File: src/rtl/fwd_hazard_unit.sv
`default_nettype none
// ============================================================================
// Module   : fwd_hazard_unit
// Purpose  : EX operand forwarding, load-use stall FSM and mul/div scoreboard.
// Revision : 1.0 - initial release
// ============================================================================
module fwd_hazard_unit #(
    parameter int NUM_SRC    = 2,
    parameter int REG_W      = 5,
    parameter int LOAD_STALL = 1
) (
    input  logic                       clk,
    input  logic                       rst,
    input  logic [NUM_SRC*REG_W-1:0]   id_rs,
    input  logic [NUM_SRC-1:0]         id_rs_used,
    input  logic [REG_W-1:0]           id_rd,
    input  logic                       id_regwrite,
    input  logic                       id_is_md,
    input  logic [NUM_SRC*REG_W-1:0]   ex_rs,
    input  logic [NUM_SRC-1:0]         ex_imm_sel,
    input  logic [REG_W-1:0]           ex_rd,
    input  logic                       ex_regwrite,
    input  logic                       ex_memread,
    input  logic [REG_W-1:0]           mem_rd,
    input  logic                       mem_regwrite,
    input  logic [REG_W-1:0]           wb_rd,
    input  logic                       wb_regwrite,
    input  logic                       md_done,
    input  logic [REG_W-1:0]           md_rd,
    input  logic                       flush,
    output logic [2*NUM_SRC-1:0]       fwd_sel,
    output logic                       stall,
    output logic                       bubble_ex,
    output logic [(2**REG_W)-1:0]      sb_busy,
    output logic [REG_W:0]             md_pending
);

    localparam int         NREG      = 2**REG_W;
    localparam logic [2:0] C_LU_INIT = 3'(LOAD_STALL - 1);

    typedef enum logic [0:0] {
        ST_IDLE    = 1'b0,
        ST_LU_WAIT = 1'b1
    } state_t;

    state_t                 state_q;
    logic [2:0]             cnt_q;
    logic [NREG-1:0]        sb_busy_q, sb_busy_d;
    logic [REG_W:0]         md_pending_q, md_pending_d;

    logic [NUM_SRC-1:0]     w_lu_src;
    logic [NUM_SRC-1:0]     w_raw_src;
    logic                   w_lu_hit;
    logic                   w_sb_hit;
    logic                   w_stall;
    logic                   w_issue;

    for (genvar gi = 0; gi < NUM_SRC; gi++) begin : g_src
        logic [REG_W-1:0] w_ex_src;
        logic [REG_W-1:0] w_id_src;
        logic [1:0]       w_sel;

        assign w_ex_src = ex_rs[gi*REG_W +: REG_W];
        assign w_id_src = id_rs[gi*REG_W +: REG_W];

        // MEM result is younger than WB, so it wins when both match
        always_comb begin
            w_sel = 2'b00;
            if (ex_imm_sel[gi])
                w_sel = 2'b11;
            else if (mem_regwrite && (mem_rd != '0) && (mem_rd == w_ex_src))
                w_sel = 2'b01;
            else if (wb_regwrite && (wb_rd != '0) && (wb_rd == w_ex_src))
                w_sel = 2'b10;
        end

        assign fwd_sel[2*gi +: 2] = rst ? 2'b00 : w_sel;
        assign w_lu_src[gi]       = id_rs_used[gi] && (w_id_src == ex_rd);
        assign w_raw_src[gi]      = id_rs_used[gi] && sb_busy_q[w_id_src];
    end

    assign w_lu_hit = ex_memread && ex_regwrite && (ex_rd != '0) && (|w_lu_src);
    assign w_sb_hit = (|w_raw_src) ||
                      (id_regwrite && (id_rd != '0) && sb_busy_q[id_rd]);

    assign w_stall  = !rst && !flush &&
                      (((state_q == ST_IDLE) && w_lu_hit) ||
                       (state_q == ST_LU_WAIT) || w_sb_hit);
    assign stall     = w_stall;
    assign bubble_ex = w_stall;

    // Load-use FSM: the IDLE cycle that detects the hazard is the first stall cycle
    always_ff @(posedge clk) begin
        if (rst || flush) begin
            state_q <= ST_IDLE;
            cnt_q   <= 3'd0;
        end else begin
            case (state_q)
                ST_IDLE: begin
                    if (w_lu_hit && (LOAD_STALL > 1)) begin
                        state_q <= ST_LU_WAIT;
                        cnt_q   <= C_LU_INIT;
                    end
                end
                ST_LU_WAIT: begin
                    if (cnt_q == 3'd1) begin
                        state_q <= ST_IDLE;
                        cnt_q   <= 3'd0;
                    end else begin
                        cnt_q   <= cnt_q - 3'd1;
                    end
                end
                default: begin
                    state_q <= ST_IDLE;
                    cnt_q   <= 3'd0;
                end
            endcase
        end
    end

    assign w_issue = id_is_md && id_regwrite && (id_rd != '0) && !w_stall && !flush;

    // Set is applied after clear so a same-index issue wins over completion
    always_comb begin
        sb_busy_d = sb_busy_q;
        if (md_done && (md_rd != '0))
            sb_busy_d[md_rd] = 1'b0;
        if (w_issue)
            sb_busy_d[id_rd] = 1'b1;
        sb_busy_d[0] = 1'b0;
    end

    always_comb begin
        md_pending_d = '0;
        for (int k = 0; k < NREG; k++)
            md_pending_d = md_pending_d + (REG_W+1)'(sb_busy_d[k]);
    end

    always_ff @(posedge clk) begin
        if (rst) begin
            sb_busy_q    <= '0;
            md_pending_q <= '0;
        end else begin
            sb_busy_q    <= sb_busy_d;
            md_pending_q <= md_pending_d;
        end
    end

    assign sb_busy    = sb_busy_q;
    assign md_pending = md_pending_q;

endmodule
`default_nettype wire

File: config.mk
export PLATFORM = asap7
export DESIGN_NAME = fwd_hazard_unit
export DESIGN_NICKNAME = d
export VERILOG_FILES = /design/src/rtl/fwd_hazard_unit.sv
export SDC_FILE = /design/constraint.sdc
export NUM_CORES = 1
export LEC_CHECK = 0
export BUFFER_PORTS_ARGS = -buffer_cell BUFx2_ASAP7_75t_R
export CORE_MARGIN = 3
export CORE_UTILIZATION = 58
export CORNER = BC
export CTS_BUF_LIST = BUFx4_ASAP7_75t_R BUFx8_ASAP7_75t_R
export DETAILED_ROUTE_END_ITERATION = 8
export MAX_ROUTING_LAYER = M5
export PLACE_DENSITY = 0.91
export SLEW_MARGIN = 20
export SYNTH_ARGS = -nofsm -noshare
export SYNTH_HDL_FRONTEND = slang
export SYNTH_SLANG_ARGS = --single-unit
File: constraint.sdc
# times in ps, capacitances in fF
create_clock -name clk -period 2260 [get_ports clk]
set_input_delay 452 -clock clk [delete_from_list [all_inputs] [get_ports clk]]
set_output_delay 452 -clock clk [all_outputs]
set_load 5 [all_outputs]
=== Word level (Yosys, flattened, before mapping) ===
Index checks and enable logic that the tools add are counted.

* Register bits: 42
* Input bits: 59
* Output and inout bits: 44
* Word-level logic and storage cells: 115

* $add $sub $neg: 31
* Magnitude comparators: 6
* Equal/unequal tests: 7
* Mux-type cells: 22
* Bitwise logic cells: 4
* Reductions and logical operators: 40

{| class="wikitable"
|+ Operator list
! cell !! count
|-
| 6-bit by 1-bit adder with 6-bit output || 25
|-
| 32-bit 2-to-1 mux || 2
|-
| 32-bit AND || 1
|-
| 32-bit NOT || 1
|-
| 32-bit bitwise OR || 1
|-
| 5-bit equality test || 6
|-
| 1-bit logical AND || 25
|-
| 5-bit nonzero test || 5
|-
| 5-bit by 6-bit less-than comparator with 1-bit output, second input constant || 4
|-
| 2-bit 2-to-1 mux || 8
|-
| 1-bit binary-select mux with 5-bit select || 3
|-
| 1-bit demux with 5-bit select || 2
|-
| 5-bit by 1-bit greater-or-equal comparator with 1-bit output, second input constant || 2
|-
| 5-bit by 1-bit adder with 6-bit output || 1
|-
| 1-bit 2-to-1 mux || 6
|-
| 2-bit OR reduction || 3
|-
| 4-bit by 1-bit adder with 5-bit output || 1
|-
| 3-bit by 1-bit adder with 4-bit output || 1
|-
| 1-bit logical OR || 4
|-
| 2-bit by 1-bit adder with 3-bit output || 1
|-
| 3-bit by 1-bit equality test with 1-bit output, second input constant || 1
|-
| 1-bit logical NOT || 3
|-
| 3-bit 2-to-1 mux || 1
|-
| 3-bit by 1-bit subtractor with 3-bit output, second input constant || 1
|-
| 2 further kinds || 2
|}

=== Depth between registers and ports, before layout ===
Gate-level depths: netlist of the first run.

* Depth in word-level cells: 42
* Mapped depth: 30
* Mapped depth without buffers: 27

=== Worst setup path before layout of the first run ===
OpenSTA, ideal clock, no wires.

* Path kind: in2reg
* From: input port id_rs[0]
* To: register md_pending_q[3], in the netlist md_pending[3]
* Setup time: 15.0 ps
* Arrival time: 1,136.5 ps
* Data required time: 2,245.0 ps
* Path slack: 1,108.5 ps
* Stages on the path: 29
* Buffers on the path: 3
* Path through: BUFx6f BUFx12f NAND2x1 OA211x2 OA21x2 OR4x1 OA211x2 OR4x2 AOI211x1 BUFx6f AO21x2 FAx1 FAx1 INVx1 FAx1 INVx1 FAx1 INVx1 FAx1 INVx1 FAx1 INVx1 FAx1 FAx1 FAx1 XNOR2x2 XNOR2x2 XNOR2x2 AND2x2

* Elaborated cells on any way between the ends: 47
* Those cells by class: 30 x add/sub; 1 x eq/ne; 3 x mux; 13 x reduce/logical

{| class="wikitable"
|+ RTL lines
! item !! RTL line !! source
|-
| start: declaration || 14 || <nowiki>input logic [NUM_SRC*REG_W-1:0] id_rs,</nowiki>
|-
| branches (longest 6 deep; another with 1-bit binary-select mux with 5-bit select) || - ||
|-
| 1-bit logical OR * || 88 || <nowiki>(state_q == ST_LU_WAIT) || w_sb_hit);</nowiki>
|-
| 1-bit logical AND * || 86 || <nowiki>assign w_stall = !rst && !flush &&</nowiki>
|-
| 1-bit logical NOT * || 121 || <nowiki>assign w_issue = id_is_md && id_regwrite && (id_rd != '0) && !w_stall && !flush;</nowiki>
|-
| 1-bit logical AND * (2 in a row) || 121 ||
|-
| 32-bit 2-to-1 mux * || 128 || <nowiki>if (w_issue)</nowiki>
|-
| named net sb_busy_d[14] || 48 || <nowiki>logic [NREG-1:0] sb_busy_q, sb_busy_d;</nowiki>
|-
| 6-bit by 1-bit adder with 6-bit output * (18 in a row) || 136 || <nowiki>md_pending_d = md_pending_d + (REG_W+1)'(sb_busy_d[k]);</nowiki>
|-
| end signal: assignment || 145 || <nowiki>md_pending_q <= md_pending_d;</nowiki>
|-
| end: declaration || 49 || <nowiki>logic [REG_W:0] md_pending_q, md_pending_d;</nowiki>
|}

Mark *: on every way through the listed nets, which the timed path passes. The select of a mux whose other input is x is not followed.
A chain may end at the register's enable or synchronous reset.

=== Worst setup path in the final report of the first run ===
* From: input port id_rs[5]
* To: register md_pending_q[3], in the netlist md_pending[3]

* Elaborated cells on any way between the ends: 47
* Those cells by class: 30 x add/sub; 1 x eq/ne; 3 x mux; 13 x reduce/logical

{| class="wikitable"
|+ RTL lines
! item !! RTL line
|-
| branches (longest 6 deep; another with 1-bit binary-select mux with 5-bit select) || -
|-
| 1-bit logical OR * || 88
|-
| 1-bit logical AND * || 86
|-
| 1-bit logical NOT * || 121
|-
| 1-bit logical AND * (2 in a row) || 121
|-
| 32-bit 2-to-1 mux * || 128
|-
| named net sb_busy_d[26] || 48
|-
| 6-bit by 1-bit adder with 6-bit output * (6 in a row) || 136
|}

Marked as above.

==> impl_metrics.py, run 1 <==
metrics = {
    "status": {
        "outcome": "finished clean",
    },
    "clock_tree": {
        "cts-root-buf": "BUFx4",
        "htreeDepth": 2,
        "ctsResizeCount": 0,
        "cts_hold_buf": 0,
        "clock-sinks": 40,
        "post-cts-setup-buffers": 0,
        "clock_latency_ps": 43,
        "cts_buffer_depth": 2,
        "numCtsBuffers": 5,
        "clk_pin_slew_ps": 18,
        "tritoncts": "done",
    },
    "routing": {
        "wl_per_cell_um": 2.54,
        "wl_m2_um": 609,
        "first_pass_iters": 4,
        "vias_per_cell": 7.77,
        "drc": 0,
        "wl_m4_um": 269,
        "wl_m3_um": 856,
        "postRouteAntennaNets": 0,
        "drt_iter0_markers": 149,
        "num_vias": 5611,
        "drt_wl_total_um": 1840,
    },
    "timing": {
        "slew_violations": 0,
        "skew_ps": 2.64,
        "slew_headroom_pct": 48.8,
        "finalHoldViolations": 0,
        "period_share_pct": 53.6,
        "setup_viol": 0,
        "fin_tns_setup_ps": 0,
        "rsz0062_at_grt": "false",
        "period_needed_ps": 1211,
        "worst_pin_slew_ps": 164,
        "fmax_mhz": 826,
    },
    "cells_and_area": {
        "multi_input_area_um2": 46.4,
        "drive_gt1_share_pct": 39.6,
        "n_antenna_cell": 0,
        "finalNetCount": 728,
        "mostFrequentLayoutCells": "BUFx2 (100), INVx1 (92), AO21x1 (40), DFFHQNx1 (40), NAND2x1 (39)",
        "regArea_um2": 11.7,
        "post-route-util_pct": 67.1,
        "syn_to_final_growth_pct": 11.5,
        "final_common_cell": "BUFx2",
        "fill_cells": 547,
    },
    "placement": {
        "dpl.hpwl_um": 1570,
        "port_buffers": 100,
        "routabilityCongestion": 0.689,
    },
    "critical_path": {
        "crit_family": "adder cells",
        "critPathArrivalTime_ps": 1246,
        "critPathMostFrequentCell": "FAx1",
        "endpoint_kind": "register",
        "path_buf_inv": 7,
        "crit_required_ps": 2295,
        "worst_path_max_delay_cell": "AOI211x1",
        "slowest_delay_ps": 63,
        "start_kind": "primary input",
        "worst-setup-path-type": "in -> reg",
        "critPathMaxFanout": 22,
    },
    "floorplanning": {
        "start_util_pct": 60.2,
        "die_h_um": 16.6,
        "core_area_um2": 108,
        "rows": 38,
        "dieArea_um2": 275,
        "top_level_ports": 103,
        "fp.dieW_um": 16.6,
    },
    "synth": {
        "synth_area_leader_cell": "DFFHQNx1",
        "ys_top_cells_by_area": "DFFHQNx1 (18%), FAx1 (7.5%), XNOR2x2 (6.9%)",
        "ys_types": 44,
        "yosysSeqAreaShare_pct": 17.9,
        "ys_seq_elements": 40,
        "syn_inst": 566,
        "yosysWarnings": 1,
        "synth.avg_cell_area_um2": 0.115,
        "synth_top_area_share_pct": 17.9,
        "syn_area_um2": 65.0,
    },
    "power": {
        "power.density_nw_per_um2": 903,
        "total_power_mw": 0.0655,
        "leakage_nw": 49.6,
        "vdd_drop_max_mv": 0.434,
    },
    "global_routing": {
        "track_usage_pct": 10.1,
        "grt_pass1_vias": 5198,
        "grt_overflow": 0,
        "grt_first_pass_wirelength_um": 2780,
        "grt_max_degree": 38,
    },
    "worst_hold_path": {
        "hold_path.class": "reg -> reg",
    },
    "run": {
        "maxCapViolCount": 0,
    },
}
-- flip-flops by register name, summed over array words and instances, names as in the netlist --
name        count
sb_busy        31
md_pending      5
state_q         1
cnt_q           3
-- final timing paths --
| path | cells past startpoint | slack, ps | startpoint | to |
|---|---|---|---|---|
| max | 27 | 1049 | id_rs[5] | md_pending[3] |
| max reg2reg | 26 | 1470 | sb_busy[9] | md_pending[3] |
| min | 2 | 52 | sb_busy[13] | sb_busy[13] |
| min reg2reg | 2 | 52 | sb_busy[13] | sb_busy[13] |
-- cell usage after synthesis --
master	n
AND2x2	37
AND3x1	29
AND4x1	6
AND5x1	1
AO21x1	40
AO21x2	5
AO221x1	2
AO22x1	16
AO22x2	7
AO32x1	8
AOI211x1	5
AOI21x1	28
AOI221x1	2
AOI22x1	2
BUFx12f	1
BUFx2	15
BUFx3	7
BUFx4f	1
BUFx6f	4
BUFx8	1
DFFHQNx1	40
FAx1	24
INVx1	92
INVx2	1
MAJx2	2
NAND2x1	39
NAND3x1	1
NOR2x1	22
NOR3x1	1
OA211x2	32
OA21x2	22
OA221x2	1
OA222x2	1
OA31x2	2
OAI21x1	1
OAI22x1	8
OR2x2	3
OR3x1	14
OR4x1	4
OR4x2	2
OR5x1	3
TIELOx1	1
XNOR2x2	28
XOR2x2	5
-- metrics by stage --
stage | hold slack, ps | cells | setup WS (ps) | instance area (um2)
global placement | 50.0 | 714 | 1022 | 71.7
floorplan | 47.6 | 567 | 1108 | 65.1
global route | 52.6 | 722 | 1025 | 72.5
CTS | 50.6 | 722 | 1055 | 72.5
detailed placement | 50.4 | 714 | 1004 | 71.7
finish | 51.5 | 722 | 1049 | 72.5
-- layout make-up --
| cell class | instances | share of cell area (%) |
|---|---|---|
| multi-input cells | 403 | 64.0 |
| flip-flops and latches | 40 | 16.1 |
| repair buffers | 100 | 10.1 |
| inverters | 93 | 5.63 |
| well taps | 76 | 3.06 |
| clock buffers | 6 | 0.845 |
| clock inverters | 2 | 0.181 |
| tie cells | 2 | 0.121 |
-- cell families after synthesis --
kind of cell             after synthesis  synth area share (%)
AO/OA/AOI/OAI                        182                  32.8
XOR/XNOR                              33                  8.14
adder cells (fa/ha/maj)               26                  7.94
buffers and inverters                122                  10.7
flip-flops                            40                  17.9
other                                  1                0.0673
AND/OR/NAND/NOR                      162                  22.5
-- power breakdown --
part / switching (mW) / internal (mW) / total, mW / leakage, nW
Combinational: 0.0120 / 0.0102 / 0.0223 / 42.5
Sequential: 0.000179 / 0.0269 / 0.0271 / 6.60
Clock: 0.00939 / 0.00674 / 0.0161 / 0.538
Total: 0.0216 / 0.0438 / 0.0655 / 49.6
-- worst reg2reg max path: stages, from the launching register on --
cell      delay, ps
DFFHQNx1         55
NAND2x1           9
OA211x2          29
OR3x1            20
AO32x1           25
OA221x2          29
OR4x2            38
AOI211x1         63
AO21x2           33
FAx1             50
FAx1             50
INVx1            14
FAx1             34
INVx1            14
FAx1             43
INVx1            14
FAx1             37
INVx1            12
FAx1             39
INVx1            14
FAx1             20
FAx1             35
FAx1             22
XNOR2x2          26
XNOR2x2          25
XNOR2x2          20
AND2x2           14
-- routing by layer --
layer  part of all wire, %  vias to the layer above  GRT usage, %
M6                       0                        0             -
M4                      15                       76          2.89
M7                       0                        -             -
M5                     5.5                        0          2.86
M3                      47                      531          15.5
M1                       -                     2048             -
M2                      33                     2956          16.3
(Power assumes the default switching activity.)
==> run 2, diff against run 1 <==
--- a/config.mk
+++ b/config.mk
@@ -5,14 +5,15 @@
 export SDC_FILE = /design/constraint.sdc
 export NUM_CORES = 1
 export LEC_CHECK = 0
+export ABC_AREA = 1
 export BUFFER_PORTS_ARGS = -buffer_cell BUFx2_ASAP7_75t_R
 export CORE_MARGIN = 3
-export CORE_UTILIZATION = 58
+export CORE_UTILIZATION = 53
 export CORNER = BC
 export CTS_BUF_LIST = BUFx4_ASAP7_75t_R BUFx8_ASAP7_75t_R
 export DETAILED_ROUTE_END_ITERATION = 8
 export MAX_ROUTING_LAYER = M5
-export PLACE_DENSITY = 0.91
+export PLACE_DENSITY = 0.88
 export SLEW_MARGIN = 20
 export SYNTH_ARGS = -nofsm -noshare
 export SYNTH_HDL_FRONTEND = slang
==> constraint.sdc (replaced) <==
# times in ps, capacitances in fF
create_clock -name clk -period 980 [get_ports clk]
set_input_delay 196 -clock clk [delete_from_list [all_inputs] [get_ports clk]]
set_output_delay 196 -clock clk [all_outputs]
set_load 5 [all_outputs]
==> impl_metrics.py, run 2 <==
metrics = {
    "global_routing": {
        "grt_pass1_vias": 5614,
        "grt_first_pass_wirelength_um": 3010,
        "track_usage_pct": 9.56,
        "grt_max_degree": 36,
        "grt_overflow": 0,
    },
    "placement": {
        "place_ws_ps": 74.9,
        "routabilityCongestion": 0.671,
        "dpl.hpwl_um": 1680,
        "placed_cell_area_um2": 79.4,
        "port_buffers": 100,
    },
    "clock_tree": {
        "clk_pin_slew_ps": 20,
        "cts-root-buf": "BUFx4",
        "post-cts-setup-buffers": 0,
        "clock-sinks": 40,
        "clock_latency_ps": 44,
        "htreeDepth": 2,
        "cts_hold_buf": 0,
        "numCtsBuffers": 5,
        "tritoncts": "done",
        "ctsResizeCount": 0,
        "cts_buffer_depth": 2,
    },
    "worst_hold_path": {
        "hp-start": "cnt_q[2]",
        "min_delay_path_depth": 1,
        "hold_path.class": "reg -> reg",
        "hold_end": "cnt_q[2]",
    },
    "cells_and_area": {
        "mostFrequentLayoutCells": "BUFx2 (100), INVx1 (87), AOI21x1 (69), NAND2x1 (58), NOR2x1 (51)",
        "largest_reg_flops": 31,
        "n_antenna_cell": 0,
        "drive_gt1_share_pct": 29.5,
        "design_area_um2": 80.3,
        "post-route-util_pct": 61.0,
        "final_common_cell": "BUFx2",
        "finalNetCount": 803,
        "syn_to_final_growth_pct": 11.0,
    },
    "timing": {
        "rsz0062_at_grt": "false",
        "postLayoutSetupSlackWorst_ps": 102,
        "finalHoldViolations": 0,
        "skew_ps": 3.52,
        "fin_tns_setup_ps": 0,
        "period_share_pct": 89.6,
        "setup_viol": 0,
        "slew_headroom_pct": 55.6,
        "fmax_mhz": 1140,
        "period_needed_ps": 878,
        "slew_violations": 0,
        "worst_pin_slew_ps": 142,
    },
    "floorplanning": {
        "dieArea_um2": 313,
        "top_level_ports": 103,
        "die_h_um": 17.7,
        "start_util_pct": 55.0,
        "core_area_um2": 132,
        "rows": 42,
        "fp.dieW_um": 17.7,
    },
    "routing": {
        "wl_per_cell_um": 2.44,
        "drt_wl_total_um": 1970,
        "num_vias": 5917,
        "drt_iter0_markers": 93,
        "drc": 0,
        "postRouteAntennaNets": 0,
        "vias_per_cell": 7.35,
        "first_pass_iters": 4,
    },
    "synth": {
        "synth_area_leader_cell": "DFFHQNx1",
        "syn_area_um2": 72.3,
        "synth_ff_type": "DFFHQNx1",
        "synth_top_area_share_pct": 16.1,
        "yosysMostFrequentCell": "INVx1",
        "ys_top_cells_by_area": "DFFHQNx1 (16%), AOI21x1 (11%), NAND3x1 (7.1%)",
        "ys_async_sr_fraction_pct": 0,
        "yosysWarnings": 1,
        "synth.avg_cell_area_um2": 0.113,
        "yosysSeqAreaShare_pct": 16.1,
        "synthTopCellsByCount": "INVx1 (87), AOI21x1 (69), NAND2x1 (58)",
        "ys_types": 32,
        "ys_seq_elements": 40,
        "syn_inst": 642,
    },
    "critical_path": {
        "worstRegToRegCells": 28,
        "slowest_delay_ps": 53,
        "endpoint_kind": "register",
        "reg2reg_to": "md_pending[2]",
        "start_kind": "primary input",
        "rrSetupSlack_ps": 277,
        "critPathMaxFanout": 32,
        "critPathArrivalTime_ps": 914,
        "critPathMostFrequentCell": "FAx1",
        "worst-setup-path-type": "in -> reg",
        "crit_required_ps": 1016,
        "crit_start": "id_rd[1]",
        "worst_path_max_delay_cell": "FAx1",
        "r2r-start": "sb_busy[6]",
    },
    "power": {
        "vdd_drop_max_mv": 0.764,
        "power.density_nw_per_um2": 1950,
        "leakage_nw": 51.4,
    },
    "status": {
        "outcome": "finished clean",
    },
    "run": {
        "maxCapViolCount": 0,
    },
}
## run 2: layer usage
metal / vias up / routed length, um / track usage (%)
M3: 491 / 1000 / 15.9
M5: 0 / 121 / 3.11
M4: 88 / 217 / 1.69
M2: 3145 / 625 / 14.6
M6: 0 / 0 / -
M7: - / 0 / -
M1: 2193 / - / -
## run 2: how the worst max path moves through the flow
stage | end | slack [ps] | cells after the start
after floorplan | md_pending[2] | 163 | 28
after global placement | md_pending[2] | 85 | 28
after detailed placement | md_pending[2] | 75 | 28
after CTS | md_pending[2] | 120 | 28
after global routing | md_pending[2] | 78 | 28
final | md_pending[2] | 102 | 28
## run 2: cells by family (layout without fill, tap and decap cells)
kind of cell | count (synthesis) | after routing | share of synthesized area (%)
other cells | 1 | 2 | 0.0605
xor+xnor | 32 | 32 | 7.09
flops | 40 | 40 | 16.1
simple gates | 237 | 237 | 32.6
compound gates | 180 | 180 | 26.8
fa+ha+maj | 26 | 26 | 7.13
buf+inv | 126 | 204 | 10.1
## run 2: critical path: cells and delay by family
family,cells,cell delay (ps)
buffers and inverters,8,165
AND/OR/NAND/NOR,8,135
AO/OA/AOI/OAI,3,27
adder cells (fa/ha/maj),9,355
## run 2: per-stage QoR
step,std cells,power (mW),hold slack (ps)
6_report,805,0.156,48.1
5_1_grt,805,0.159,49.6
4_1_cts,805,0.156,48.5
3_5_place_dp,797,0.116,48.0
3_3_place_gp,797,0.115,47.4
2_1_floorplan,643,0.106,46.5
## run 2: area by class of cell
class | count | area (um2)
Sequential cell | 40 | 11.7
Tap cell | 84 | 2.45
Timing Repair Buffer | 105 | 7.79
Tie cell | 2 | 0.0875
Clock buffer | 7 | 0.787
Multi-Input combinational cell | 475 | 53.3
Inverter | 91 | 4.11
Fill cell | 669 | 51.4
Clock inverter | 1 | 0.0875
## run 2: power breakdown
part | total (mW) | switching, mW | internal, mW
Clock | 0.0423 | 0.0224 | 0.0199
Sequential | 0.0622 | 0.000363 | 0.0618
Combinational | 0.0517 | 0.0313 | 0.0203
==> run 3, diff against run 2 <==
--- a/config.mk
+++ b/config.mk
@@ -14,6 +14,7 @@
 export DETAILED_ROUTE_END_ITERATION = 8
 export MAX_ROUTING_LAYER = M5
 export PLACE_DENSITY = 0.88
+export REMOVE_ABC_BUFFERS = 1
 export SLEW_MARGIN = 20
 export SYNTH_ARGS = -nofsm -noshare
 export SYNTH_HDL_FRONTEND = slang
==> impl_metrics.py, run 3 (synthesis results as in run 2) <==
metrics = {
    "floorplanning": {
        "start_util_pct": 55.0,
        "dieArea_um2": 313,
        "fp.dieW_um": 17.7,
        "die_h_um": 17.7,
        "core_area_um2": 132,
        "rows": 42,
        "top_level_ports": 103,
    },
    "timing": {
        "skew_ps": 2.49,
        "setup_viol": 0,
        "slew_violations": 0,
        "rsz0062_at_grt": "false",
        "worst_pin_slew_ps": 127,
        "period_share_pct": 90.2,
        "period_needed_ps": 884,
        "fmax_mhz": 1130,
        "fin_tns_setup_ps": 0,
        "finalHoldViolations": 0,
        "slew_headroom_pct": 60.3,
    },
    "global_routing": {
        "grt_max_degree": 36,
        "grt_pass1_vias": 5566,
        "grt_overflow": 0,
        "track_usage_pct": 9.62,
        "grt_first_pass_wirelength_um": 3010,
    },
    "cells_and_area": {
        "finalNetCount": 803,
        "mostFrequentLayoutCells": "BUFx2 (100), INVx1 (87), AOI21x1 (69), NAND2x1 (58), NOR2x1 (51)",
        "syn_to_final_growth_pct": 11.0,
        "n_antenna_cell": 0,
        "largest_reg_flops": 31,
        "drive_gt1_share_pct": 29.5,
        "final_common_cell": "BUFx2",
        "fill_cells": 639,
    },
    "power": {
        "p_switching_mw": 0.0534,
        "total_power_mw": 0.158,
        "switching_share_pct": 33.9,
        "power.density_nw_per_um2": 1960,
        "power.internal_mw": 0.104,
        "vdd_drop_max_mv": 0.820,
        "pwr-share-clk_pct": 27.8,
        "p_comb_share_pct": 32.7,
        "leakage_nw": 51.5,
        "seqPwrFrac_pct": 39.5,
    },
    "clock_tree": {
        "clk_pin_slew_ps": 19,
        "cts_hold_buf": 0,
        "post-cts-setup-buffers": 0,
        "numCtsBuffers": 5,
        "tritoncts": "done",
        "htreeDepth": 2,
        "cts-root-buf": "BUFx4",
        "cts_buffer_depth": 2,
        "clock-sinks": 40,
        "ctsResizeCount": 0,
        "clock_latency_ps": 43,
    },
    "routing": {
        "drt_iter0_markers": 143,
        "vias_per_cell": 7.29,
        "num_vias": 5868,
        "drt_wl_total_um": 1960,
        "postRouteAntennaNets": 0,
        "drc": 0,
        "first_pass_iters": 4,
        "wl_per_cell_um": 2.43,
    },
    "critical_path": {
        "start_kind": "primary input",
        "endpoint_kind": "register",
        "critPathArrivalTime_ps": 919,
        "crit_required_ps": 1015,
        "worst-setup-path-type": "in -> reg",
        "critPathMaxFanout": 25,
    },
    "placement": {
        "port_buffers": 100,
        "dpl.hpwl_um": 1680,
        "routabilityCongestion": 0.685,
    },
    "run": {
        "maxCapViolCount": 0,
    },
    "status": {
        "outcome": "finished clean",
    },
    "worst_hold_path": {
        "hold_path.class": "reg -> reg",
    },
}
## run 3: path summary, 6_finish.rpt
path,from,depth (start not counted),endpoint,slack [ps]
worst max register to register,sb_busy[2],28,md_pending[2],260
worst min register to register,cnt_q[2],1,cnt_q[2],48
worst max-delay path,id_rd[1],28,md_pending[2],96
worst min-delay path,cnt_q[2],1,cnt_q[2],48
## run 3: per-stage QoR
| step | setup WS [ps] | instances | area, um2 | hold slack (ps) | util (%) |
|---|---|---|---|---|---|
| after global routing | 65.8 | 805 | 80.3 | 48.9 | 61.0 |
| after CTS | 105 | 805 | 80.3 | 48.4 | 61.0 |
| after floorplan | 98.3 | 608 | 69.2 | 46.5 | - |
| after global placement | 70.8 | 797 | 79.4 | 47.4 | 60.3 |
| final | 96.5 | 805 | 80.3 | 48.3 | 61.0 |
| after detailed placement | 60.3 | 797 | 79.4 | 47.8 | 60.3 |
## run 3: power by group through the flow
stage / registers [mW] / clock network, mW / logic (mW)
detailed placement: 0.0646 / 0 / 0.0511
floorplan: 0.0646 / 0 / 0.0324
finish: 0.0623 / 0.0438 / 0.0515
global placement: 0.0646 / 0 / 0.0503
global route: 0.0622 / 0.0451 / 0.0534
CTS: 0.0623 / 0.0436 / 0.0512
## run 3: final cells by class
cell class                 instances  area [um2]  share of cell area (%)
multi-input combinational        475        53.3                    66.4
sequential                        40        11.7                    14.5
timing repair buffer             105        7.79                    9.69
inverter                          91        4.11                    5.12
tap                               84        2.45                    3.05
clock buffer                       7       0.860                    1.07
tie                                2      0.0875                   0.109
clock inverter                     1      0.0729                  0.0907
## run 3: routing by layer
metal | global-route usage [%] | up-vias | wire length, um
M2 | 15.0 | 3115 | 620
M4 | 2.11 | 87 | 239
M5 | 2.37 | 0 | 99
M3 | 16.0 | 473 | 996
M1 | - | 2193 | -
M7 | - | - | 0
M6 | - | 0 | 0
## run 3: critical path, stage by stage
cell,delay [ps]
BUFx2,33
INVx3,36
AND3x1,27
OAI21x1,8
NAND2x1,13
NOR2x1,12
AOI21x1,10
NOR2x1,9
NAND2x1,10
OAI21x1,31
BUFx6f,36
NAND3x1,23
NAND2x1,13
FAx1,52
FAx1,48
INVx1,16
FAx1,38
INVx1,12
FAx1,40
INVx1,13
FAx1,37
INVx1,13
FAx1,42
INVx1,13
FAx1,20
FAx1,35
FAx1,41
AND2x2,20
